This design was run with modified .lib files in place of the original ASAP7 PDK's. Gate delays, capacitances and power were changed (see the excerpt below), so these are not the results of the original ASAP7. The PDK's .lef, .gds and wire RC files are unchanged.

**src/rtl/ternary_exec_monitor_pkg.sv**
```systemverilog
// Shared ternary encodings and status codes for the run monitor.
// Optional feature macro used by this slice: TEXEC_RETIRE_COUNT_EN.
package ternary_exec_monitor_pkg;

    localparam logic [1:0] TRIT_ZERO    = 2'b00;
    localparam logic [1:0] TRIT_POS     = 2'b01;
    localparam logic [1:0] TRIT_NEG     = 2'b10;
    localparam logic [1:0] INVALID_TRIT = 2'b11;

    typedef enum logic [1:0] {
        ST_IDLE    = 2'b00,
        ST_RUN     = 2'b01,
        ST_HALTED  = 2'b10,
        ST_TIMEOUT = 2'b11
    } status_e;

    function automatic logic signed [1:0] trit_val(logic [1:0] t);
        unique case (1'b1)
            (t == TRIT_POS): return 2'sd1;
            (t == TRIT_NEG): return -2'sd1;
            default:         return 2'sd0;
        endcase
    endfunction

endpackage

```
**src/rtl/ternary_exec_monitor_if.sv**
```systemverilog
// Monitor bus: CPU taps, run control/status and converter handshake.
// retire_count exists only with TEXEC_RETIRE_COUNT_EN.
interface ternary_exec_monitor_if #(
    parameter int TRITS = 9,
    parameter int BIN_W = 16,
    parameter int CNT_W = 32
);
    logic                    executing;
    logic                    clear;
    logic [2*TRITS-1:0]      pc;
    logic [2:0]              cpu_state;
    logic [1:0]              status;
    logic                    done;
    logic [CNT_W-1:0]        cycle_count;
    logic                    conv_start;
    logic [2*TRITS-1:0]      conv_in;
    logic                    conv_busy;
    logic                    conv_done;
    logic signed [BIN_W-1:0] conv_out;
    logic                    conv_invalid;
`ifdef TEXEC_RETIRE_COUNT_EN
    logic [CNT_W-1:0]        retire_count;
`endif

    modport master (
`ifdef TEXEC_RETIRE_COUNT_EN
        input  retire_count,
`endif
        output executing, clear, pc, cpu_state,
        output conv_start, conv_in,
        input  status, done, cycle_count,
        input  conv_busy, conv_done, conv_out, conv_invalid
    );

    modport slave (
`ifdef TEXEC_RETIRE_COUNT_EN
        output retire_count,
`endif
        input  executing, clear, pc, cpu_state,
        input  conv_start, conv_in,
        output status, done, cycle_count,
        output conv_busy, conv_done, conv_out, conv_invalid
    );

endinterface

```
**src/rtl/ternary_exec_monitor_s2b.sv**
```systemverilog
// Trit-serial ternary to signed binary converter, MSB-first Horner.
// A start on the done cycle is accepted back-to-back.
module ternary_serial_to_bin
    import ternary_exec_monitor_pkg::*;
#(
    parameter int TRITS = 9,
    parameter int BIN_W = 16
) (
    input  logic                    clock,
    input  logic                    reset,
    input  logic                    start,
    input  logic [2*TRITS-1:0]      din,
    output logic                    busy,
    output logic                    done,
    output logic signed [BIN_W-1:0] dout,
    output logic                    invalid
);

    localparam int CW = $clog2(TRITS + 1);

    logic [2*TRITS-1:0]      sh_q;
    logic signed [BIN_W-1:0] acc_q;
    logic signed [BIN_W-1:0] acc_d;
    logic [CW-1:0]           cnt_q;
    logic                    busy_q;
    logic                    done_q;
    logic                    inv_q;
    logic                    accept;
    logic [1:0]              head;
    logic                    head_bad;

    assign accept   = start && (!busy_q || done_q);
    assign head     = accept ? din[2*TRITS-1 -: 2] : sh_q[2*TRITS-1 -: 2];
    assign head_bad = (head == INVALID_TRIT);

    // The first trit is folded in on the accept edge itself.
    always_comb begin
        acc_d = BIN_W'(trit_val(head));
        if (!accept)
            acc_d = (acc_q <<< 1) + acc_q + BIN_W'(trit_val(head));
    end

    always_ff @(posedge clock) begin
        if (reset) begin
            sh_q    <= '0;
            acc_q   <= '0;
            cnt_q   <= '0;
            busy_q  <= 1'b0;
            done_q  <= 1'b0;
            inv_q   <= 1'b0;
            dout    <= '0;
            invalid <= 1'b0;
        end else if (accept) begin
            sh_q   <= {din[2*TRITS-3:0], 2'b00};
            acc_q  <= acc_d;
            inv_q  <= head_bad;
            cnt_q  <= CW'(1);
            busy_q <= 1'b1;
            done_q <= 1'b0;
        end else if (busy_q && !done_q) begin
            sh_q  <= {sh_q[2*TRITS-3:0], 2'b00};
            acc_q <= acc_d;
            inv_q <= inv_q | head_bad;
            cnt_q <= cnt_q + CW'(1);
            if (cnt_q == CW'(TRITS - 1)) begin
                done_q  <= 1'b1;
                dout    <= acc_d;
                invalid <= inv_q | head_bad;
            end
        end else begin
            busy_q <= 1'b0;
            done_q <= 1'b0;
        end
    end

    assign busy = busy_q;
    assign done = done_q;

endmodule

```
**src/rtl/ternary_exec_monitor.sv**
```systemverilog
// Run monitor: halt detection, cycle budget, cycle counter, converter.
// TEXEC_RETIRE_COUNT_EN adds a saturating PC-change counter.
module ternary_exec_monitor
    import ternary_exec_monitor_pkg::*;
#(
    parameter int TRITS          = 9,
    parameter int BIN_W          = 16,
    parameter int HALT_CYCLES    = 5,
    parameter int TIMEOUT_CYCLES = 1000,
    parameter int CNT_W          = 32,
    parameter int FETCH_STATE    = 0
) (
    input logic clock,
    input logic reset,
    ternary_exec_monitor_if.slave bus
);

    localparam int ST_W = $clog2(HALT_CYCLES + 1);

    status_e            state_q;
    status_e            state_d;
    logic               done_q;
    logic               done_d;
    logic [CNT_W-1:0]   cyc_q;
    logic [CNT_W-1:0]   cyc_d;
    logic [ST_W-1:0]    stable_q;
    logic [ST_W-1:0]    stable_d;
    logic [2*TRITS-1:0] prev_q;
    logic               run_step;
    logic               pc_match;
    logic               hit_halt;
    logic               hit_to;

    assign run_step = (state_q == ST_RUN) && bus.executing;
    assign pc_match = (bus.pc == prev_q)
                   && (bus.cpu_state == 3'(FETCH_STATE));

    always_comb begin
        stable_d = '0;
        if (pc_match)
            stable_d = (stable_q >= ST_W'(HALT_CYCLES))
                     ? stable_q : stable_q + ST_W'(1);
        cyc_d = (&cyc_q) ? cyc_q : cyc_q + CNT_W'(1);
    end

    // Decide on the values this RUN cycle is about to register.
    assign hit_halt = stable_d >= ST_W'(HALT_CYCLES);
    assign hit_to   = cyc_d >= CNT_W'(TIMEOUT_CYCLES);

    always_ff @(posedge clock) begin
        if (reset) begin
            state_q <= ST_IDLE;
            done_q  <= 1'b0;
        end else begin
            state_q <= state_d;
            done_q  <= done_d;
        end
    end

    always_comb begin
        state_d = state_q;
        done_d  = 1'b0;
        if (bus.clear) begin
            state_d = ST_IDLE;
        end else begin
            unique case (state_q)
                ST_IDLE: begin
                    if (bus.executing)
                        state_d = ST_RUN;
                end
                ST_RUN: begin
                    if (!bus.executing) begin
                        state_d = ST_IDLE;
                    end else if (hit_halt) begin
                        state_d = ST_HALTED;
                        done_d  = 1'b1;
                    end else if (hit_to) begin
                        state_d = ST_TIMEOUT;
                        done_d  = 1'b1;
                    end
                end
                default: state_d = state_q;
            endcase
        end
    end

    always_ff @(posedge clock) begin
        if (reset || bus.clear) begin
            cyc_q    <= '0;
            stable_q <= '0;
            prev_q   <= '1;
        end else if (run_step) begin
            cyc_q    <= cyc_d;
            stable_q <= stable_d;
            prev_q   <= bus.pc;
        end
    end

`ifdef TEXEC_RETIRE_COUNT_EN
    logic [CNT_W-1:0] ret_q;
    logic             pc_chg;

    assign pc_chg = (bus.pc != prev_q) && (prev_q != '1);

    always_ff @(posedge clock) begin
        if (reset || bus.clear)
            ret_q <= '0;
        else if (run_step && pc_chg && !(&ret_q))
            ret_q <= ret_q + CNT_W'(1);
    end

    assign bus.retire_count = ret_q;
`endif

    assign bus.status      = state_q;
    assign bus.done        = done_q;
    assign bus.cycle_count = cyc_q;

    ternary_serial_to_bin #(
        .TRITS (TRITS),
        .BIN_W (BIN_W)
    ) u_s2b (
        .clock   (clock),
        .reset   (reset),
        .start   (bus.conv_start),
        .din     (bus.conv_in),
        .busy    (bus.conv_busy),
        .done    (bus.conv_done),
        .dout    (bus.conv_out),
        .invalid (bus.conv_invalid)
    );

endmodule

```
**src/flat_wrapper.sv**
```systemverilog
// flat-port wrapper written by rule: the top's interface ports become plain ports
module ternary_exec_monitor_flat import ternary_exec_monitor_pkg::*;
#(
    parameter int TRITS          = 9,
    parameter int BIN_W          = 16,
    parameter int HALT_CYCLES    = 5,
    parameter int TIMEOUT_CYCLES = 1000,
    parameter int CNT_W          = 32,
    parameter int FETCH_STATE    = 0
)
  (clock, reset, bus_executing, bus_clear, bus_pc, bus_cpu_state, bus_conv_start, bus_conv_in, bus_status, bus_done, bus_cycle_count, bus_conv_busy, bus_conv_done, bus_conv_out, bus_conv_invalid);
  ternary_exec_monitor_if #(.TRITS(TRITS), .BIN_W(BIN_W), .CNT_W(CNT_W)) bus_i ();
  input logic clock;
  input logic reset;
  input wire logic [$bits(bus_i.executing)-1:0] bus_executing;
  input wire logic [$bits(bus_i.clear)-1:0] bus_clear;
  input wire logic [$bits(bus_i.pc)-1:0] bus_pc;
  input wire logic [$bits(bus_i.cpu_state)-1:0] bus_cpu_state;
  input wire logic [$bits(bus_i.conv_start)-1:0] bus_conv_start;
  input wire logic [$bits(bus_i.conv_in)-1:0] bus_conv_in;
  output wire logic [$bits(bus_i.status)-1:0] bus_status;
  output wire logic [$bits(bus_i.done)-1:0] bus_done;
  output wire logic [$bits(bus_i.cycle_count)-1:0] bus_cycle_count;
  output wire logic [$bits(bus_i.conv_busy)-1:0] bus_conv_busy;
  output wire logic [$bits(bus_i.conv_done)-1:0] bus_conv_done;
  output wire logic [$bits(bus_i.conv_out)-1:0] bus_conv_out;
  output wire logic [$bits(bus_i.conv_invalid)-1:0] bus_conv_invalid;
  assign bus_i.executing = bus_executing;
  assign bus_i.clear = bus_clear;
  assign bus_i.pc = bus_pc;
  assign bus_i.cpu_state = bus_cpu_state;
  assign bus_i.conv_start = bus_conv_start;
  assign bus_i.conv_in = bus_conv_in;
  assign bus_status = bus_i.status;
  assign bus_done = bus_i.done;
  assign bus_cycle_count = bus_i.cycle_count;
  assign bus_conv_busy = bus_i.conv_busy;
  assign bus_conv_done = bus_i.conv_done;
  assign bus_conv_out = bus_i.conv_out;
  assign bus_conv_invalid = bus_i.conv_invalid;
  ternary_exec_monitor #(.TRITS(TRITS), .BIN_W(BIN_W), .HALT_CYCLES(HALT_CYCLES), .TIMEOUT_CYCLES(TIMEOUT_CYCLES), .CNT_W(CNT_W), .FETCH_STATE(FETCH_STATE)) u_core (.clock(clock), .reset(reset), .bus(bus_i));
endmodule
```
**config.mk**
```make
export PLATFORM = asap7
export DESIGN_NAME = ternary_exec_monitor_flat
export DESIGN_NICKNAME = d
export VERILOG_FILES = /design/src/rtl/ternary_exec_monitor_pkg.sv /design/src/rtl/ternary_exec_monitor_if.sv /design/src/rtl/ternary_exec_monitor_s2b.sv /design/src/rtl/ternary_exec_monitor.sv /design/src/flat_wrapper.sv
export SDC_FILE = /design/constraint.sdc
export NUM_CORES = 1
export LEC_CHECK = 0
export BC_NLDM_LIB_FILES = /design/modified/asap7sc7p5t_AO_RVT_FF_nldm_211120.lib /design/modified/asap7sc7p5t_INVBUF_RVT_FF_nldm_220122.lib /design/modified/asap7sc7p5t_OA_RVT_FF_nldm_211120.lib /design/modified/asap7sc7p5t_SIMPLE_RVT_FF_nldm_211120.lib /design/modified/asap7sc7p5t_SEQ_RVT_FF_nldm_220123.lib
export BUFFER_PORTS_ARGS = -buffer_cell BUFx2_ASAP7_75t_R
export CAP_MARGIN = 20
export CORE_ASPECT_RATIO = 0.8
export CORE_UTILIZATION = 55
export CORNER = BC
export CTS_BUF_LIST = BUFx4_ASAP7_75t_R BUFx8_ASAP7_75t_R
export CTS_CLUSTER_DIAMETER = 10
export DETAILED_ROUTE_END_ITERATION = 10
export GPL_TIMING_DRIVEN = 0
export HOLD_SLACK_MARGIN = 15.0
export PLACE_DENSITY_LB_ADDON = 0.05
export SETUP_SLACK_MARGIN = 40.0
export SYNTH_ARGS = -nofsm -noshare
export SYNTH_HDL_FRONTEND = slang
export SYNTH_HIERARCHICAL = 1
export SYNTH_MINIMUM_KEEP_SIZE = 0
export SYNTH_SLANG_ARGS = --single-unit
```
**constraint.sdc**
```tcl
# times in ps, capacitances in fF
create_clock -name clock -period 1106 [get_ports clock]
set_clock_uncertainty 5 [all_clocks]
set_input_delay 55.3 -clock clock [delete_from_list [all_inputs] [get_ports clock]]
set_output_delay 55.3 -clock clock [all_outputs]
set_load 3 [all_outputs]
```
**asap7_excerpts/config.mk**
```make
# From asap7/config.mk (excerpt)
# The design's config.mk overrides what is set with ?=.
export DONT_USE_CELLS          = *x1p*_ASAP7* *xp*_ASAP7*
export DONT_USE_CELLS          += SDF* ICG*
export IO_PLACER_H             ?= M4
export IO_PLACER_V             ?= M5
export PLACE_DENSITY ?= 0.60
export MIN_ROUTING_LAYER       ?= M2
export MIN_CLK_ROUTING_LAYER   ?= M4
export MAX_ROUTING_LAYER       ?= M7
```
**asap7_excerpts/tech.lef**
```lef
# From asap7/lef/asap7_tech_1x_201209.lef (excerpt)
LAYER M1
  TYPE ROUTING ;
  DIRECTION VERTICAL ;
  PITCH 0.036 ;
  WIDTH 0.018 ;
END M1
LAYER M2
  TYPE ROUTING ;
  DIRECTION HORIZONTAL ;
  WIDTH 0.018 ;
  PITCH 0.045 0.036 ;
END M2
LAYER M3
  TYPE ROUTING ;
  DIRECTION VERTICAL ;
  PITCH 0.036 ;
  WIDTH 0.018 ;
END M3
LAYER M4
  TYPE ROUTING ;
  DIRECTION HORIZONTAL ;
  PITCH 0.048 ;
  WIDTH 0.024 ;
END M4
LAYER M5
  TYPE ROUTING ;
  DIRECTION VERTICAL ;
  PITCH 0.048 ;
  WIDTH 0.024 ;
END M5
LAYER M6
  TYPE ROUTING ;
  DIRECTION HORIZONTAL ;
  PITCH 0.064 ;
  WIDTH 0.032 ;
END M6
LAYER M7
  TYPE ROUTING ;
  DIRECTION VERTICAL ;
  PITCH 0.064 ;
  WIDTH 0.032 ;
  TYPE ROUTING ;
  DIRECTION VERTICAL ;
END M7
# From asap7/lef/asap7sc7p5t_28_R_1x_220121a.lef (excerpt)
SITE asap7sc7p5t
  CLASS CORE ;
  SIZE 0.054 BY 0.270 ;
END asap7sc7p5t
```
**asap7_excerpts/setRC.tcl**
```tcl
# From asap7/setRC.tcl (excerpt)
# Resistance in kohm and capacitance in fF, per um of wire. Final timing uses extracted values instead.
set_layer_rc -layer M2 -resistance 4.62311E-02 -capacitance 1.84542E-01
set_layer_rc -layer M3 -resistance 3.63251E-02 -capacitance 1.53955E-01
set_layer_rc -layer M4 -resistance 2.03083E-02 -capacitance 1.89434E-01
set_layer_rc -layer M5 -resistance 1.93005E-02 -capacitance 1.71593E-01
set_layer_rc -layer M6 -resistance 1.18619E-02 -capacitance 1.76146E-01
set_layer_rc -layer M7 -resistance 1.25311E-02 -capacitance 1.47030E-01
set_wire_rc -signal -resistance 3.23151E-02 -capacitance 1.73323E-01
set_wire_rc -clock -resistance 5.13971E-02 -capacitance 1.44549E-01
```
**asap7_excerpts/modified/cells.lib**
```liberty
/* modified .lib: these are not the original PDK's values */
/* Excerpt of the modified library that the flow read. It holds, for a selection of cell families,
   the type with the most instances after synthesis (run 1). It also covers part of the worst setup
   path after layout (run 1). Some of that path's arcs have their delay table, with only the index
   points near the path's slews and loads. Where several tables fit an arc's edges, the slowest sets
   its delay; tables that set no delay on this path are left out. The other tables are samples, cut
   to their first index points. Units and nominal conditions, the same in each file, are given once.
   Other cells, attributes and tables are omitted. */
/* /design/modified/asap7sc7p5t_AO_RVT_FF_nldm_211120.lib (modified) */
library (asap7sc7p5t_AO_RVT_FF_nldm_211120) {
  delay_model : table_lookup;
  capacitive_load_unit (1,ff);
  leakage_power_unit : "1pW";
  time_unit : "1ps";
  voltage_unit : "1V";
  nom_voltage : 0.77;
  lu_table_template (delay_template_7x7_x1) {
    variable_1 : input_net_transition;
    variable_2 : total_output_net_capacitance;
  }
  cell (AO21x1_ASAP7_75t_R) {
    area : 0.08748;
    leakage_power () {
      value : 165.671;
    }
    pin (Y) {
      direction : output;
      function : "(A1 * A2) + (B)";
    }
    pin (A1) {
      direction : input;
      capacitance : 0.824611;
    }
    pin (A2) {
      direction : input;
      capacitance : 0.84345;
    }
    pin (B) {
      direction : input;
      capacitance : 0.843836;
    }
  }
  cell (AOI211x1_ASAP7_75t_R) {
    area : 0.17496;
    pin (Y) {
      direction : output;
      function : "(!A1 * !B * !C) + (!A2 * !B * !C)";
      timing () {
        related_pin : "A2";
        timing_sense : negative_unate;
        timing_type : combinational;
        cell_rise (delay_template_7x7_x1) {
          index_1 ("10, 20");
          index_2 ("0.72, 1.44");
          values ( \
            "10.598, 13.509", \
            "11.9551, 15.156" \
          );
        }
      }
    }
    pin (A1) {
      direction : input;
      capacitance : 1.21797;
    }
    pin (A2) {
      direction : input;
      capacitance : 1.32601;
    }
    pin (B) {
      direction : input;
      capacitance : 1.29685;
    }
    pin (C) {
      direction : input;
      capacitance : 1.40937;
    }
  }
}
/* /design/modified/asap7sc7p5t_INVBUF_RVT_FF_nldm_220122.lib (modified) */
library (asap7sc7p5t_INVBUF_RVT_FF_nldm_211120) {
  lu_table_template (delay_template_7x7_x1) {
    variable_1 : input_net_transition;
    variable_2 : total_output_net_capacitance;
  }
  cell (BUFx2_ASAP7_75t_R) {
    area : 0.0729;
    leakage_power () {
      value : 135.687;
    }
    pin (Y) {
      direction : output;
      function : "A";
      timing () {
        related_pin : "A";
        timing_sense : positive_unate;
        timing_type : combinational;
        cell_fall (delay_template_7x7_x1) {
          index_1 ("5, 10, 20");
          index_2 ("2.88, 5.76, 11.52");
          values ( \
            "14.201, 17.6731, 23.9903", \
            "15.693, 19.1385, 25.4538", \
            "18.5453, 21.9932, 28.2701" \
          );
        }
      }
    }
    pin (A) {
      direction : input;
      capacitance : 0.675139;
    }
  }
  cell (INVx1_ASAP7_75t_R) {
    area : 0.04374;
    leakage_power () {
      value : 37.8348;
    }
    pin (Y) {
      direction : output;
      function : "!A";
      timing () {
        related_pin : "A";
        timing_sense : negative_unate;
        timing_type : combinational;
        cell_rise (delay_template_7x7_x1) {
          index_1 ("80, 160, 320");
          index_2 ("1.44, 2.88");
          values ( \
            "20.9981, 29.1496", \
            "28.5884, 39.4493", \
            "39.6359, 54.2355" \
          );
        }
      }
    }
    pin (A) {
      direction : input;
      capacitance : 0.854645;
    }
  }
}
/* /design/modified/asap7sc7p5t_OA_RVT_FF_nldm_211120.lib (modified) */
library (asap7sc7p5t_OA_RVT_FF_nldm_211120) {
  lu_table_template (delay_template_7x7_x1) {
    variable_1 : input_net_transition;
    variable_2 : total_output_net_capacitance;
  }
  power_lut_template (power_template_7x7_x1) {
    variable_1 : input_transition_time;
    variable_2 : total_output_net_capacitance;
  }
  cell (OA211x2_ASAP7_75t_R) {
    area : 0.11664;
    leakage_power () {
      value : 117.561;
    }
    pin (Y) {
      direction : output;
      function : "(A1 * B * C) + (A2 * B * C)";
      internal_power () {
        related_pin : "C";
        when : "(!A1 * A2 * B)";
        rise_power (power_template_7x7_x1) {
          index_1 ("5, 10");
          index_2 ("1.44, 2.88, 5.76");
          values ( \
            "0.234615, 0.240748, 0.250188", \
            "0.232439, 0.238365, 0.247886" \
          );
        }
      }
    }
    pin (A1) {
      direction : input;
      capacitance : 0.643988;
    }
    pin (A2) {
      direction : input;
      capacitance : 0.678799;
    }
    pin (B) {
      direction : input;
      capacitance : 0.52005;
    }
    pin (C) {
      direction : input;
      capacitance : 0.532241;
    }
  }
  cell (OA31x2_ASAP7_75t_R) {
    area : 0.2187;
    pin (Y) {
      direction : output;
      function : "(A1 * B1) + (A2 * B1) + (A3 * B1)";
      timing () {
        related_pin : "A2";
        timing_sense : positive_unate;
        timing_type : combinational;
        cell_fall (delay_template_7x7_x1) {
          index_1 ("10, 20");
          index_2 ("1.44, 2.88, 5.76");
          values ( \
            "21.1055, 24.0559, 28.9497", \
            "23.5977, 26.5619, 31.4443" \
          );
        }
      }
    }
    pin (A1) {
      direction : input;
      capacitance : 1.16246;
    }
    pin (A2) {
      direction : input;
      capacitance : 1.16759;
    }
    pin (A3) {
      direction : input;
      capacitance : 1.37884;
    }
    pin (B1) {
      direction : input;
      capacitance : 0.661835;
    }
  }
}
/* /design/modified/asap7sc7p5t_SIMPLE_RVT_FF_nldm_211120.lib (modified) */
library (asap7sc7p5t_SIMPLE_RVT_FF_nldm_250407) {
  lu_table_template (delay_template_7x7) {
    variable_1 : input_net_transition;
    variable_2 : total_output_net_capacitance;
  }
  power_lut_template (power_template_7x7) {
    variable_1 : input_transition_time;
    variable_2 : total_output_net_capacitance;
  }
  cell (AND3x1_ASAP7_75t_R) {
    area : 0.08748;
    cell_leakage_power : 98.6579;
    leakage_power () {
      value : 98.6579;
    }
    pin (Y) {
      direction : output;
      function : "(A * B * C)";
      timing () {
        related_pin : "A";
        timing_sense : positive_unate;
        timing_type : combinational;
        cell_rise (delay_template_7x7) {
          index_1 ("5, 10");
          index_2 ("0.72, 1.44");
          values ( \
            "10.1017, 11.7435", \
            "10.907, 12.5396" \
          );
        }
      }
    }
    pin (A) {
      direction : input;
      capacitance : 0.627189;
    }
    pin (B) {
      direction : input;
      capacitance : 0.587949;
    }
    pin (C) {
      direction : input;
      capacitance : 0.6196;
    }
  }
  cell (FAx1_ASAP7_75t_R) {
    area : 0.20412;
    cell_leakage_power : 319.946;
    leakage_power () {
      value : 319.946;
    }
    pin (CON) {
      direction : output;
      function : "(!A * !B) + (!A * !CI) + (!B * !CI)";
      timing () {
        related_pin : "B";
        timing_sense : negative_unate;
        timing_type : combinational;
        when : "(A * !CI)";
        cell_fall (delay_template_7x7) {
          index_1 ("10, 20, 40");
          index_2 ("0.72, 1.44, 2.88, 5.76");
          values ( \
            "15.5996, 19.1204, 25.9217, 39.2712", \
            "18.9326, 22.4819, 29.3441, 42.7521", \
            "23.7006, 28.292, 36.1672, 49.7757" \
          );
        }
      }
    }
    pin (SN) {
      direction : output;
      function : "(A * B * !CI) + (A * !B * CI) + (!A * B * CI) + (!A * !B * !CI)";
    }
    pin (A) {
      direction : input;
      capacitance : 2.4315;
    }
    pin (B) {
      direction : input;
      capacitance : 2.66796;
    }
    pin (CI) {
      direction : input;
      capacitance : 1.96504;
    }
  }
  cell (NAND2x1_ASAP7_75t_R) {
    area : 0.08748;
    cell_leakage_power : 104.423;
    leakage_power () {
      value : 104.423;
    }
    pin (Y) {
      direction : output;
      function : "(!A) + (!B)";
      timing () {
        related_pin : "B";
        timing_sense : negative_unate;
        timing_type : combinational;
        cell_rise (delay_template_7x7) {
          index_1 ("10, 20, 40");
          index_2 ("11.52, 23.04, 46.08");
          values ( \
            "36.4868, 66.457, 126.237", \
            "39.8965, 69.8997, 129.747", \
            "46.7804, 76.8356, 136.734" \
          );
        }
      }
      internal_power () {
        related_pin : "B";
        rise_power (power_template_7x7) {
          index_1 ("5, 10, 20");
          index_2 ("0.72, 1.44, 2.88");
          values ( \
            "0.266762, 0.291657, 0.314435", \
            "0.243302, 0.264902, 0.290024", \
            "0.235009, 0.24793, 0.265265" \
          );
        }
      }
    }
    pin (A) {
      direction : input;
      capacitance : 1.19767;
    }
    pin (B) {
      direction : input;
      capacitance : 1.19941;
    }
  }
  cell (NOR2x1_ASAP7_75t_R) {
    area : 0.08748;
    cell_leakage_power : 81.6538;
    leakage_power () {
      value : 81.6538;
    }
    pin (Y) {
      direction : output;
      function : "(!A * !B)";
      timing () {
        related_pin : "A";
        timing_sense : negative_unate;
        timing_type : combinational;
        cell_rise (delay_template_7x7) {
          index_1 ("5, 10, 20");
          index_2 ("0.72, 1.44");
          values ( \
            "7.34494, 9.38989", \
            "8.66425, 10.7745", \
            "10.3639, 12.8799" \
          );
        }
      }
    }
    pin (A) {
      direction : input;
      capacitance : 1.15481;
    }
    pin (B) {
      direction : input;
      capacitance : 1.17044;
    }
  }
  cell (OR2x2_ASAP7_75t_R) {
    area : 0.08748;
    cell_leakage_power : 220.006;
    leakage_power () {
      value : 220.006;
    }
    pin (Y) {
      direction : output;
      function : "(A) + (B)";
    }
    pin (A) {
      direction : input;
      capacitance : 0.643013;
    }
    pin (B) {
      direction : input;
      capacitance : 0.640687;
    }
  }
  cell (OR3x1_ASAP7_75t_R) {
    area : 0.08748;
    pin (Y) {
      direction : output;
      function : "(A) + (B) + (C)";
      timing () {
        related_pin : "C";
        timing_sense : positive_unate;
        timing_type : combinational;
        cell_fall (delay_template_7x7) {
          index_1 ("10, 20, 40");
          index_2 ("0.72, 1.44");
          values ( \
            "15.887, 17.8629", \
            "17.1981, 19.1649", \
            "19.1625, 21.1942" \
          );
        }
      }
    }
    pin (A) {
      direction : input;
      capacitance : 0.732138;
    }
    pin (B) {
      direction : input;
      capacitance : 0.686769;
    }
    pin (C) {
      direction : input;
      capacitance : 0.72382;
    }
  }
  cell (XNOR2x1_ASAP7_75t_R) {
    area : 0.17496;
    pin (Y) {
      direction : output;
      function : "(A * B) + (!A * !B)";
      timing () {
        related_pin : "B";
        timing_sense : positive_unate;
        timing_type : combinational;
        when : "A";
        cell_fall (delay_template_7x7) {
          index_1 ("10, 20, 40");
          index_2 ("1.44, 2.88, 5.76");
          values ( \
            "16.2106, 19.374, 25.3237", \
            "19.1772, 22.3421, 28.3124", \
            "23.4853, 26.6843, 32.6886" \
          );
        }
      }
    }
    pin (A) {
      direction : input;
      capacitance : 1.83253;
    }
    pin (B) {
      direction : input;
      capacitance : 1.85217;
    }
  }
  cell (XOR2x2_ASAP7_75t_R) {
    area : 0.16038;
    cell_leakage_power : 181.378;
    leakage_power () {
      value : 181.378;
    }
    pin (Y) {
      direction : output;
      function : "(A * !B) + (!A * B)";
    }
    pin (A) {
      direction : input;
      capacitance : 1.08545;
    }
    pin (B) {
      direction : input;
      capacitance : 1.1791;
    }
  }
}
/* /design/modified/asap7sc7p5t_SEQ_RVT_FF_nldm_220123.lib (modified) */
library (asap7sc7p5t_SEQ_RVT_FF_nldm_220123) {
  lu_table_template (delay_template_7x7) {
    variable_1 : input_net_transition;
    variable_2 : total_output_net_capacitance;
  }
  power_lut_template (passive_power_template_7x1) {
    variable_1 : input_transition_time;
  }
  cell (DFFHQNx1_ASAP7_75t_R) {
    area : 0.2916;
    leakage_power () {
      value : 186.866;
    }
    pin (QN) {
      direction : output;
      function : "IQN";
      timing () {
        related_pin : "CLK";
        timing_sense : non_unate;
        timing_type : rising_edge;
        cell_rise (delay_template_7x7) {
          index_1 ("20, 40");
          index_2 ("2.88, 5.76");
          values ( \
            "36.4031, 43.5153", \
            "39.2969, 46.4082" \
          );
        }
      }
    }
    pin (CLK) {
      direction : input;
      capacitance : 0.741254;
      internal_power () {
        when : "(!D * !QN)";
        fall_power (passive_power_template_7x1) {
          index_1 ("5, 10");
          values ( \
            "0.656944, 0.651641" \
          );
        }
      }
    }
    pin (D) {
      direction : input;
      capacitance : 0.882317;
    }
    ff (IQN,IQNN) {
      clocked_on : "CLK";
      next_state : "!D";
    }
  }
}
```
# results with the modified .lib
### Use of the excerpt's cells after synthesis (run 1)

Cells by type
* DFFHQNx1: count 112, area of all instances 32.659 µm²
* INVx1: count 102, area of all instances 4.461 µm²
* NAND2x1: count 68, area of all instances 5.949 µm²
* AO21x1: count 65, area of all instances 5.686 µm²
* OA211x2: count 58, area of all instances 6.765 µm²
* OR2x2: count 41, area of all instances 3.587 µm²
* BUFx2: count 38, area of all instances 2.770 µm²
* OR3x1: count 32, area of all instances 2.799 µm²
* XOR2x2: count 30, area of all instances 4.811 µm²
* AOI211x1: count 21, area of all instances 3.674 µm²
* FAx1: count 15, area of all instances 3.062 µm²
* NOR2x1: count 15, area of all instances 1.312 µm²
* AND3x1: count 11, area of all instances 0.962 µm²
* XNOR2x1: count 4, area of all instances 0.700 µm²
* OA31x2: count 1, area of all instances 0.219 µm²
* types not in the excerpt (27): count 185, area of all instances 22.847 µm²
* total: count 798, area of all instances 102.264 µm²

### Worst setup path after layout (run 1), arc by arc

Extracted parasitics: loads include the wires, and delays are computed at the effective capacitance, not at the whole load.

* kind: register to register
* launch clock arrival: 50.4 ps

Arc by arc
* DFFHQNx1: pins CLK to QN, edges rise to rise, input wire delay 0.0 ps, input transition 29.1 ps, fanout 4, load 3.27 fF, cell delay 38.6 ps, arrival at the output 89.0 ps
* INVx1: pins A to Y, edges rise to fall, input wire delay 0.3 ps, input transition 22.3 ps, fanout 5, load 4.63 fF, cell delay 19.2 ps, arrival at the output 108.5 ps
* AO21x1: pins A2 to Y, edges fall to fall, input wire delay 0.2 ps, input transition 28.2 ps, fanout 4, load 4.99 fF, cell delay 30.3 ps, arrival at the output 139.0 ps
* OR3x1: pins C to Y, edges fall to fall, input wire delay 0.5 ps, input transition 30.1 ps, fanout 1, load 0.71 fF, cell delay 18.1 ps, arrival at the output 157.6 ps
* BUFx2: pins A to Y, edges fall to fall, input wire delay 0.0 ps, input transition 6.6 ps, fanout 10, load 9.36 fF, cell delay 21.2 ps, arrival at the output 178.8 ps
* NAND2x1: pins B to Y, edges fall to rise, input wire delay 0.9 ps, input transition 26.0 ps, fanout 14, load 30.43 fF, cell delay 85.8 ps, arrival at the output 265.6 ps
* FAx1: pins CI to SN, edges rise to fall, input wire delay 10.8 ps, input transition 199.9 ps, fanout 3, load 2.96 fF, cell delay 113.2 ps, arrival at the output 389.6 ps
* INVx1: pins A to Y, edges fall to rise, input wire delay 0.2 ps, input transition 92.3 ps, fanout 1, load 2.71 fF, cell delay 29.6 ps, arrival at the output 419.4 ps
* FAx1: pins B to CON, edges rise to fall, input wire delay 0.2 ps, input transition 37.0 ps, fanout 2, load 2.73 fF, cell delay 34.3 ps, arrival at the output 453.9 ps
* MAJx2: pins B to Y, edges fall to fall, input wire delay 0.1 ps, input transition 44.1 ps, fanout 1, load 1.54 fF, cell delay 35.8 ps, arrival at the output 489.8 ps
* MAJx2: pins C to Y, edges fall to fall, input wire delay 0.2 ps, input transition 13.3 ps, fanout 2, load 2.13 fF, cell delay 26.2 ps, arrival at the output 516.2 ps
* AO221x2: pins B2 to Y, edges fall to fall, input wire delay 0.2 ps, input transition 15.3 ps, fanout 3, load 3.82 fF, cell delay 31.8 ps, arrival at the output 548.1 ps
* OA31x2: pins A2 to Y, edges fall to fall, input wire delay 0.6 ps, input transition 18.9 ps, fanout 4, load 4.57 fF, cell delay 28.6 ps, arrival at the output 577.3 ps
* OR4x1: pins B to Y, edges fall to fall, input wire delay 1.1 ps, input transition 22.3 ps, fanout 1, load 0.55 fF, cell delay 20.5 ps, arrival at the output 598.9 ps
* OA211x2: pins B to Y, edges fall to fall, input wire delay 0.0 ps, input transition 6.8 ps, fanout 1, load 1.98 fF, cell delay 31.8 ps, arrival at the output 630.8 ps
* XNOR2x1: pins B to Y, edges fall to fall, input wire delay 0.2 ps, input transition 14.9 ps, fanout 2, load 3.06 fF, cell delay 21.1 ps, arrival at the output 652.1 ps
* AOI211x1: pins A2 to Y, edges fall to rise, input wire delay 0.2 ps, input transition 19.3 ps, fanout 1, load 0.96 fF, cell delay 12.9 ps, arrival at the output 665.1 ps

* arrival: 665.2 ps
* data required time: 1141.4 ps
* path slack: 476.2 ps

# results with the modified .lib
==> impl_metrics.ini, run 1 <==
[cts]
cts_buffers = 9
cts_num_sinks = 112
ctsHoldBuffers = 0
htree_levels = 3
clkTransAtPathRegs_ps = 31
cts_tree = built
post-cts-setup-buffers = 0
cts_max_path_buffers = 2
insertion_delay_ps = 52
cts_root_buf = BUFx4
cts_resized = 0

[logic_synthesis]
ys_seq_area_frac = 0.3194
ys.flop_type = DFFHQNx1
syn-cell-area_um2 = 102.3
synth_cell_types = 42
synth-warning-count = 34
syn_nets = 857
synth_seq_cells = 112
syn_inst = 798
synth.avg_cell_area_um2 = 0.1282
async_reset_ff_frac = 0

[global_routing]
m3_usage = 0.2007
gr-usage-m2 = 0.2852
use_m4 = 0.02597
first_global_vias = 7058
grt_busiest_layer = M2
grt_first_pass_wirelength_mm = 3.490
track_usage = 0.1100
gr-total-overflow = 0
grt_max_degree = 20

[critical_path]
cp_num_buf_inv = 3
r2r_cells = 16
crit_chain = INVx1, AO21x1, OR3x1, BUFx2, NAND2x1, FAx1, INVx1, FAx1, MAJx2, MAJx2, AO221x2, OA31x2, OR4x1, OA211x2, XNOR2x1, AOI211x1
slowest_delay_ps = 113
worstSetupPathType = reg2reg
cp.arrival_ps = 665
cp_max_fo = 14
cp.required_ps = 1141
cp-start-kind = flop
critPathCaptureType = flop
crit_cells = 16
critPathTopFamily = adder cells
crit_slowest_cell = FAx1

[detailed_routing]
drcViolationCount = 0
firstDrtPassIters = 4
drtAntennaViolNets = 0
avgViaCountPerCell = 7.725
m3WireLength_um = 963
m2Wirelength_um = 958
m4_length_um = 220
wire_per_inst_um = 2.202
vias = 7717
drt-initial-drc-count = 200
wirelength_mm = 2.200

[power_and_ir_drop]
power_per_cell_area_nw_per_um2 = 3974
switching_share = 0.4085
pwr-share-comb = 0.436
power_switching_w = 0.0001847
pwr-share-seq = 0.336
pwr-share-clk = 0.229
power_leakage_nw = 115.1
p_int_w = 0.0002674
ir_worst_vdd_mv = 1.808

[timing]
fin_crit_ps = 629.8
fmax_mhz = 1588
drv_slew = 0
whs_ps = 18.41
timing.final.crit_share = 0.5694
maxSlewHeadroom = 0.3743
setup_viol = 0
rsz0062_at_grt = false
finalHoldViolations = 0
setup_tns_ps = 0
tightest_slew_ps = 200.2

[worst_hold_path]
hp-class = in2reg
hold_depth = 3

[die]
die_area_um2 = 244.8
initial_core_util = 0.5673
rows = 44
die_w_um = 17.25
fp.dieH_um = 14.20
coreArea_um2 = 180.3
io_pins = 98

[final_layout]
final_cell_mix = BUFx2 (135), DFFHQNx1 (112), INVx1 (102)
postLayoutCellArea_um2 = 113.8
final_util = 0.6313
area_growth_pct = 11.29
num_antenna_cells = 0
finalNetCount = 965
final.fill_count = 1018
drive_gt1_frac = 0.4160
instances_no_fill = 999
final_common_cell = BUFx2

[placed_design]
dpl.hpwl_mm = 1.723
dpl_cell_area_um2 = 111.9
placedCellCount = 983
gp_congestion = 0.5857
port_buffers = 97

[run]
max-cap-violations = 0

[run_status]
status = completed
## worst min-delay path, delay by kind of cell
kind / cells / cell delay (ps)
compound gates: 1 / 13
buf+inv: 1 / 10
simple gates: 1 / 8
## state kept, by name, indices dropped and copies added, names as in the netlist, 2 cells and up
register,cells
u_core/u_s2b/cnt_q,4
u_core/u_s2b/sh_q,16
u_core/bus.cycle_count,32
u_core/bus.status,2
u_core/u_s2b/dout,16
u_core/stable_q,3
u_core/prev_q,18
u_core/u_s2b/acc_q,16
## power by group through the flow
stage,sequential [W],clock (W),combinational (W)
3_3_place_gp,0.000157,0,0.000194
4_1_cts,0.000152,0.000104,0.000197
6_report,0.000152,0.000103,0.000197
2_1_floorplan,0.000157,0,0.000178
3_5_place_dp,0.000157,0,0.000196
5_1_grt,0.000152,0.000108,0.000204
## path summary, 6_finish.rpt
check | from | to | slack, ps
max | u_core/u_s2b/busy | u_core/u_s2b/acc_q[15] | 476
min | bus_conv_in[0] | u_core/u_s2b/sh_q[2] | 18
max reg2reg | u_core/u_s2b/busy | u_core/u_s2b/acc_q[15] | 476
min reg2reg | u_core/u_s2b/sh_q[5] | u_core/u_s2b/sh_q[7] | 28
## metal layers
layer / vias to the layer above / part of all wire
M1: 2926 / -
M2: 4211 / 0.44
M3: 512 / 0.44
M4: 68 / 0.10
M5: 0 / 0.026
M6: 0 / 0
M7: - / 0
## cell families (layout without fill, tap and decap cells)
kind of cell | Yosys count | count (layout) | synth area share
AO/OA/AOI/OAI | 229 | 229 | 0.2628
XOR/XNOR | 55 | 55 | 0.08683
adder cells (fa/ha/maj) | 27 | 27 | 0.04534
buffers and inverters | 149 | 262 | 0.07984
flip-flops | 112 | 112 | 0.3194
AND/OR/NAND/NOR | 226 | 226 | 0.2059
## cells in the mapped netlist, drive strengths merged, types with 20 or more instances
| cell type | count | share of area |
|---|---|---|
| AO21 | 65 | 0.056 |
| BUF | 46 | 0.036 |
| OR2 | 44 | 0.038 |
| OR4 | 20 | 0.020 |
| DFFHQN | 112 | 0.32 |
| INV | 103 | 0.044 |
| XOR2 | 30 | 0.047 |
| XNOR2 | 25 | 0.040 |
| NAND2 | 68 | 0.058 |
| OA21 | 31 | 0.031 |
| OR3 | 35 | 0.031 |
| AOI211 | 21 | 0.036 |
| OA211 | 58 | 0.066 |
## area by class of cell
class	count	area [um^2]	share of cell area
clock buffer	9	0.9185	0.008071
multi-input combinational	537	61.44	0.5398
sequential	112	32.66	0.2870
timing repair buffer	97	7.071	0.06213
buffer	46	3.645	0.03203
inverter	103	4.520	0.03971
clock inverter	7	0.9914	0.008711
tap	88	2.566	0.02255
## stage by stage
step                      total power (W)  setup slack, ps
after floorplan                 0.0003342            520.7
after global placement          0.0003517            469.4
after detailed placement        0.0003536            464.0
after CTS                       0.0004525            480.5
after global routing            0.0004647            459.3
final                           0.0004523            476.2
Power figures use the tool's default switching activity.
==> run 2: changes to the inputs <==
==> constraint.sdc (replaced) <==
# times in ps, capacitances in fF
create_clock -name clock -period 635 [get_ports clock]
set_clock_uncertainty 5 [all_clocks]
set_input_delay 31.75 -clock clock [delete_from_list [all_inputs] [get_ports clock]]
set_output_delay 31.75 -clock clock [all_outputs]
set_load 3 [all_outputs]
# results with the modified .lib
==> run 2 against run 1 <==
Sequential power up 74%; via count grew 3.3%; register-to-register slack worse by 410 ps; maximum frequency up 11%; first-iteration DRC count grew 5.5%; non-clock buffer count up 56; critical path depth is the same; power up 76%; worst hold slack improved by 0.13 ps; highest routed layer unchanged.
==> impl_metrics.ini, run 2 (same netlist as run 1, synthesis figures left out) <==
[critical_path]
cp_max_fo = 14
cp.required_ps = 670
cp-start-kind = flop
worstSetupPathType = reg2reg
critPathCaptureType = flop
cp.arrival_ps = 602

[detailed_routing]
avgViaCountPerCell = 7.555
firstDrtPassIters = 4
vias = 7970
wirelength_mm = 2.258
drt-initial-drc-count = 211
wire_per_inst_um = 2.140
drtAntennaViolNets = 0
drcViolationCount = 0

[placed_design]
dp_worst_setup_slack_ps = 15.21
placedCellCount = 983
gp_congestion = 0.5857
port_buffers = 97
dpl.hpwl_mm = 1.723

[global_routing]
gr-total-overflow = 0
grt_max_degree = 20
first_global_vias = 7351
grt_first_pass_wirelength_mm = 3.604
track_usage = 0.1133

[final_layout]
final_common_cell = BUFx2
area_growth_pct = 15.34
final.fill_count = 999
final_util = 0.6543
drive_gt1_frac = 0.4509
finalNetCount = 1021
instances_no_fill = 1055
largest_reg_flops = 32
num_antenna_cells = 0
final_cell_mix = BUFx2 (191), DFFHQNx1 (112), INVx1 (102)

[cts]
cts_root_buf = BUFx4
cts_buffers = 9
htree_levels = 3
cts_tree = built
cts_num_sinks = 112
clkTransAtPathRegs_ps = 30
insertion_delay_ps = 52
cts_max_path_buffers = 2

[die]
rows = 44
die_area_um2 = 244.8
io_pins = 98
coreArea_um2 = 180.3
die_w_um = 17.25
initial_core_util = 0.5673
fp.dieH_um = 14.20

[timing]
timing.final.crit_share = 0.8919
setup_tns_ps = 0
rsz0062_at_grt = false
fin_crit_ps = 566.3
setup_viol = 0
finalHoldViolations = 0
worst_slack_ps = 68.66
drv_slew = 0
maxSlewHeadroom = 0.5783
tightest_slew_ps = 135.0
fmax_mhz = 1766

[worst_hold_path]
hp-class = in2reg

[power_and_ir_drop]
ir_worst_vdd_mv = 3.150
power_leakage_nw = 119.0
power_per_cell_area_nw_per_um2 = 6739
p_total_w = 0.0007949

[run_status]
status = completed

[run]
max-cap-violations = 0
## run 2: layout make-up
type | count | area, um^2 | area share
multi-input cells | 537 | 61.50 | 0.5214
flip-flops and latches | 112 | 32.66 | 0.2769
repair buffers | 153 | 11.15 | 0.09456
inverters | 103 | 4.520 | 0.03832
plain buffers | 46 | 3.645 | 0.03090
well taps | 88 | 2.566 | 0.02176
clock inverters | 7 | 0.9914 | 0.008405
clock buffers | 9 | 0.9185 | 0.007787
## run 2: worst max-delay path: stages (launching register included)
cell and delay [ps]:
DFFHQNx1 39, INVx1 19, AO21x1 30, OR3x1 18, BUFx2 22, NAND2x2 48, FAx1 88, INVx1 27
FAx1 33, MAJx2 36, MAJx2 26, AO221x2 32, OA31x2 29, OR4x1 20, OA211x2 32, XNOR2x1 21
AOI211x1 13
## run 2: worst paths after layout
check,end,startpoint,slack (ps),cells past startpoint
min reg2reg,u_core/u_s2b/sh_q[7],u_core/u_s2b/sh_q[5],29,1
min,u_core/u_s2b/sh_q[3],bus_conv_in[1],19,5
max reg2reg,u_core/u_s2b/acc_q[15],u_core/u_s2b/busy,69,16
max,u_core/u_s2b/acc_q[15],u_core/u_s2b/busy,69,16
## run 2: repair_timing
| action | CTS | global route |
|---|---|---|
| setup buffers | 0 | 0 |
| hold endpoints to repair | 36 | 1 |
| resized for setup | 1 | 0 |
| hold buffers | 55 | 1 |
| endpoints found under the setup margin | 3 | 0 |
## run 2: per-stage QoR
| stage | hold slack [ps] | instance area (um^2) |
|---|---|---|
| 6_report | 18.54 | 118.0 |
| 5_1_grt | 16.75 | 118.0 |
| 4_1_cts | 15.62 | 117.9 |
| 3_5_place_dp | 30.54 | 111.9 |
| 3_3_place_gp | 30.54 | 111.9 |
| 2_1_floorplan | 28.05 | 102.3 |
## run 2: per-layer routing
metal  wire length, um  GRT usage  up-vias
M7                   0          0        -
M6                   0          0        0
M5                  55    0.02303        0
M4                 210    0.02296       64
M3                1022     0.2114      507
M2                 971     0.2922     4362
M1                   -          -     3037
## run 2: power by group
group	switching [W]	internal [W]
Sequential	0.00000970	0.000255
Combinational	0.000180	0.000170
Clock	0.000134	0.0000459
Total	0.000324	0.000471
==> run 3: changes to the inputs <==
--- a/config.mk
+++ b/config.mk
@@ -16,6 +16,7 @@
 export DETAILED_ROUTE_END_ITERATION = 10
 export GPL_TIMING_DRIVEN = 0
 export HOLD_SLACK_MARGIN = 15.0
+export MAX_ROUTING_LAYER = M5
 export PLACE_DENSITY_LB_ADDON = 0.05
 export SETUP_SLACK_MARGIN = 40.0
 export SYNTH_ARGS = -nofsm -noshare
# results with the modified .lib
==> run 3 against run 2 <==
Via count shrank 0.98%; first-iteration DRC count shrank 12%; worst hold slack lost 1.0 ps; combinational power is essentially flat; final cell count is essentially flat; setup slack lost 1.5 ps; die area is the same; sequential power is essentially flat; final area is essentially flat.
==> impl_metrics.ini, run 3 (same netlist as run 1, synthesis figures left out) <==
[timing]
whs_ps = 17.50
finalHoldViolations = 0
rsz0062_at_grt = false
setup_viol = 0
fin_crit_ps = 567.8
setup_tns_ps = 0
drv_slew = 0
tightest_slew_ps = 135.4
fmax_mhz = 1761
timing.final.crit_share = 0.8942
maxSlewHeadroom = 0.5770

[power_and_ir_drop]
switching_share = 0.4072
pwr-share-clk = 0.226
ir_worst_vdd_mv = 3.145
p_total_w = 0.0007943
pwr-share-seq = 0.333
power_switching_w = 0.0003234
power_leakage_nw = 118.9
power_per_cell_area_nw_per_um2 = 6738
pwr-share-comb = 0.441
p_int_w = 0.0004707

[run_status]
status = completed

[placed_design]
placedCellCount = 983
dpl.hpwl_mm = 1.723
gp_congestion = 0.6544
port_buffers = 97

[worst_hold_path]
min_to = u_core/u_s2b/sh_q[2]
hp-start = bus_conv_in[0]
hold_depth = 5
hp-class = in2reg

[cts]
cts_max_path_buffers = 2
cts_num_sinks = 112
cts_buffers = 9
clkTransAtPathRegs_ps = 30
htree_levels = 3
cts_root_buf = BUFx4
cts_tree = built
post-cts-setup-buffers = 0
insertion_delay_ps = 51

[global_routing]
grt_max_degree = 20
gr-total-overflow = 0
grt_first_pass_wirelength_mm = 3.605
gr-usage-m2 = 0.2931
use_m4 = 0.02138
m3_usage = 0.2109
track_usage = 0.1467
first_global_vias = 7340
grt_busiest_layer = M2

[die]
rows = 44
die_w_um = 17.25
initial_core_util = 0.5673
io_pins = 98
die_area_um2 = 244.8
coreArea_um2 = 180.3
fp.dieH_um = 14.20

[final_layout]
num_antenna_cells = 0
drive_gt1_frac = 0.4503
final_common_cell = BUFx2
instances_no_fill = 1054
final.fill_count = 999
finalNetCount = 1020
multi_input_area_um2 = 61.50
final_cell_mix = BUFx2 (190), DFFHQNx1 (112), INVx1 (102)
regArea_um2 = 32.66
largest_reg_flops = 32
area_growth_pct = 15.27

[critical_path]
regToRegEndpoint = u_core/u_s2b/acc_q[15]
worstSetupPathType = reg2reg
setup.worst_path.start = u_core/u_s2b/busy
r2r_slack_ps = 67
r2r-start = u_core/u_s2b/busy
cp.required_ps = 670
critPathCaptureType = flop
cp.arrival_ps = 603
cp_max_fo = 14
cp-start-kind = flop
r2r_cells = 16

[detailed_routing]
vias = 7892
drtAntennaViolNets = 0
firstDrtPassIters = 4
wirelength_mm = 2.247
avgViaCountPerCell = 7.488
wire_per_inst_um = 2.132
drcViolationCount = 0
drt-initial-drc-count = 186

[run]
max-cap-violations = 0
## run 3: cell count changes in the layout (fill, tap and decap cells not counted)
cell   before  now
BUFx2     191  190
## run 3: how the worst max path moves through the flow
| stage | end |
|---|---|
| after floorplan | u_core/u_s2b/acc_q[15] |
| after global placement | u_core/u_s2b/acc_q[15] |
| after detailed placement | u_core/u_s2b/acc_q[15] |
| after CTS | u_core/u_s2b/acc_q[15] |
| after global routing | u_core/u_s2b/acc_q[15] |
| final | u_core/u_s2b/acc_q[15] |
## run 3: cell type report
cell class | instances | share of cell area
Inverter | 103 | 0.03834
Sequential cell | 112 | 0.2771
Tap cell | 88 | 0.02177
Buffer | 46 | 0.03092
Clock buffer | 9 | 0.007792
Clock inverter | 7 | 0.008411
Timing Repair Buffer | 152 | 0.09400
Multi-Input combinational cell | 537 | 0.5217
## run 3: power by group through the flow
stage / clock (W) / sequential (W) / combinational, W
floorplan: 0 / 0.000273 / 0.000309
finish: 0.000179 / 0.000264 / 0.000351
global route: 0.000188 / 0.000265 / 0.000363
detailed placement: 0 / 0.000274 / 0.000342
CTS: 0.000181 / 0.000264 / 0.000350
global placement: 0 / 0.000274 / 0.000339
## run 3: layer usage
layer	routed length [um]	vias up	share of wire
M1	-	3035	-
M2	991	4311	0.44
M3	1009	484	0.45
M4	190	62	0.085
M5	56	0	0.025
M6	0	0	0
M7	0	-	0
## run 3: critical path, cell delays in order (launching register included)
cell and delay [ps]:
DFFHQNx1 38, INVx1 19, AO21x1 30, OR3x1 18, BUFx2 22, NAND2x2 47
FAx1 89, INVx1 27, FAx1 33, MAJx2 36, MAJx2 26, AO221x2 32
OA31x2 29, OR4x1 20, OA211x2 32, XNOR2x1 21, AOI211x1 13
## run 3: what timing repair did
item,in CTS,in global routing
hold buffers,55,0
endpoints found under the hold margin,36,0
setup endpoints to repair,3,0
gates resized for setup,1,0
## run 3: per-stage QoR
step                      worst slack (ps)  area (um^2)    util
after floorplan                      53.39        102.3       -
after global placement               19.75        111.9  0.6208
after detailed placement             15.09        111.9  0.6208
after CTS                            74.79        117.9  0.6539
after global routing                 53.76        117.9  0.6539
final                                67.20        117.9  0.6539
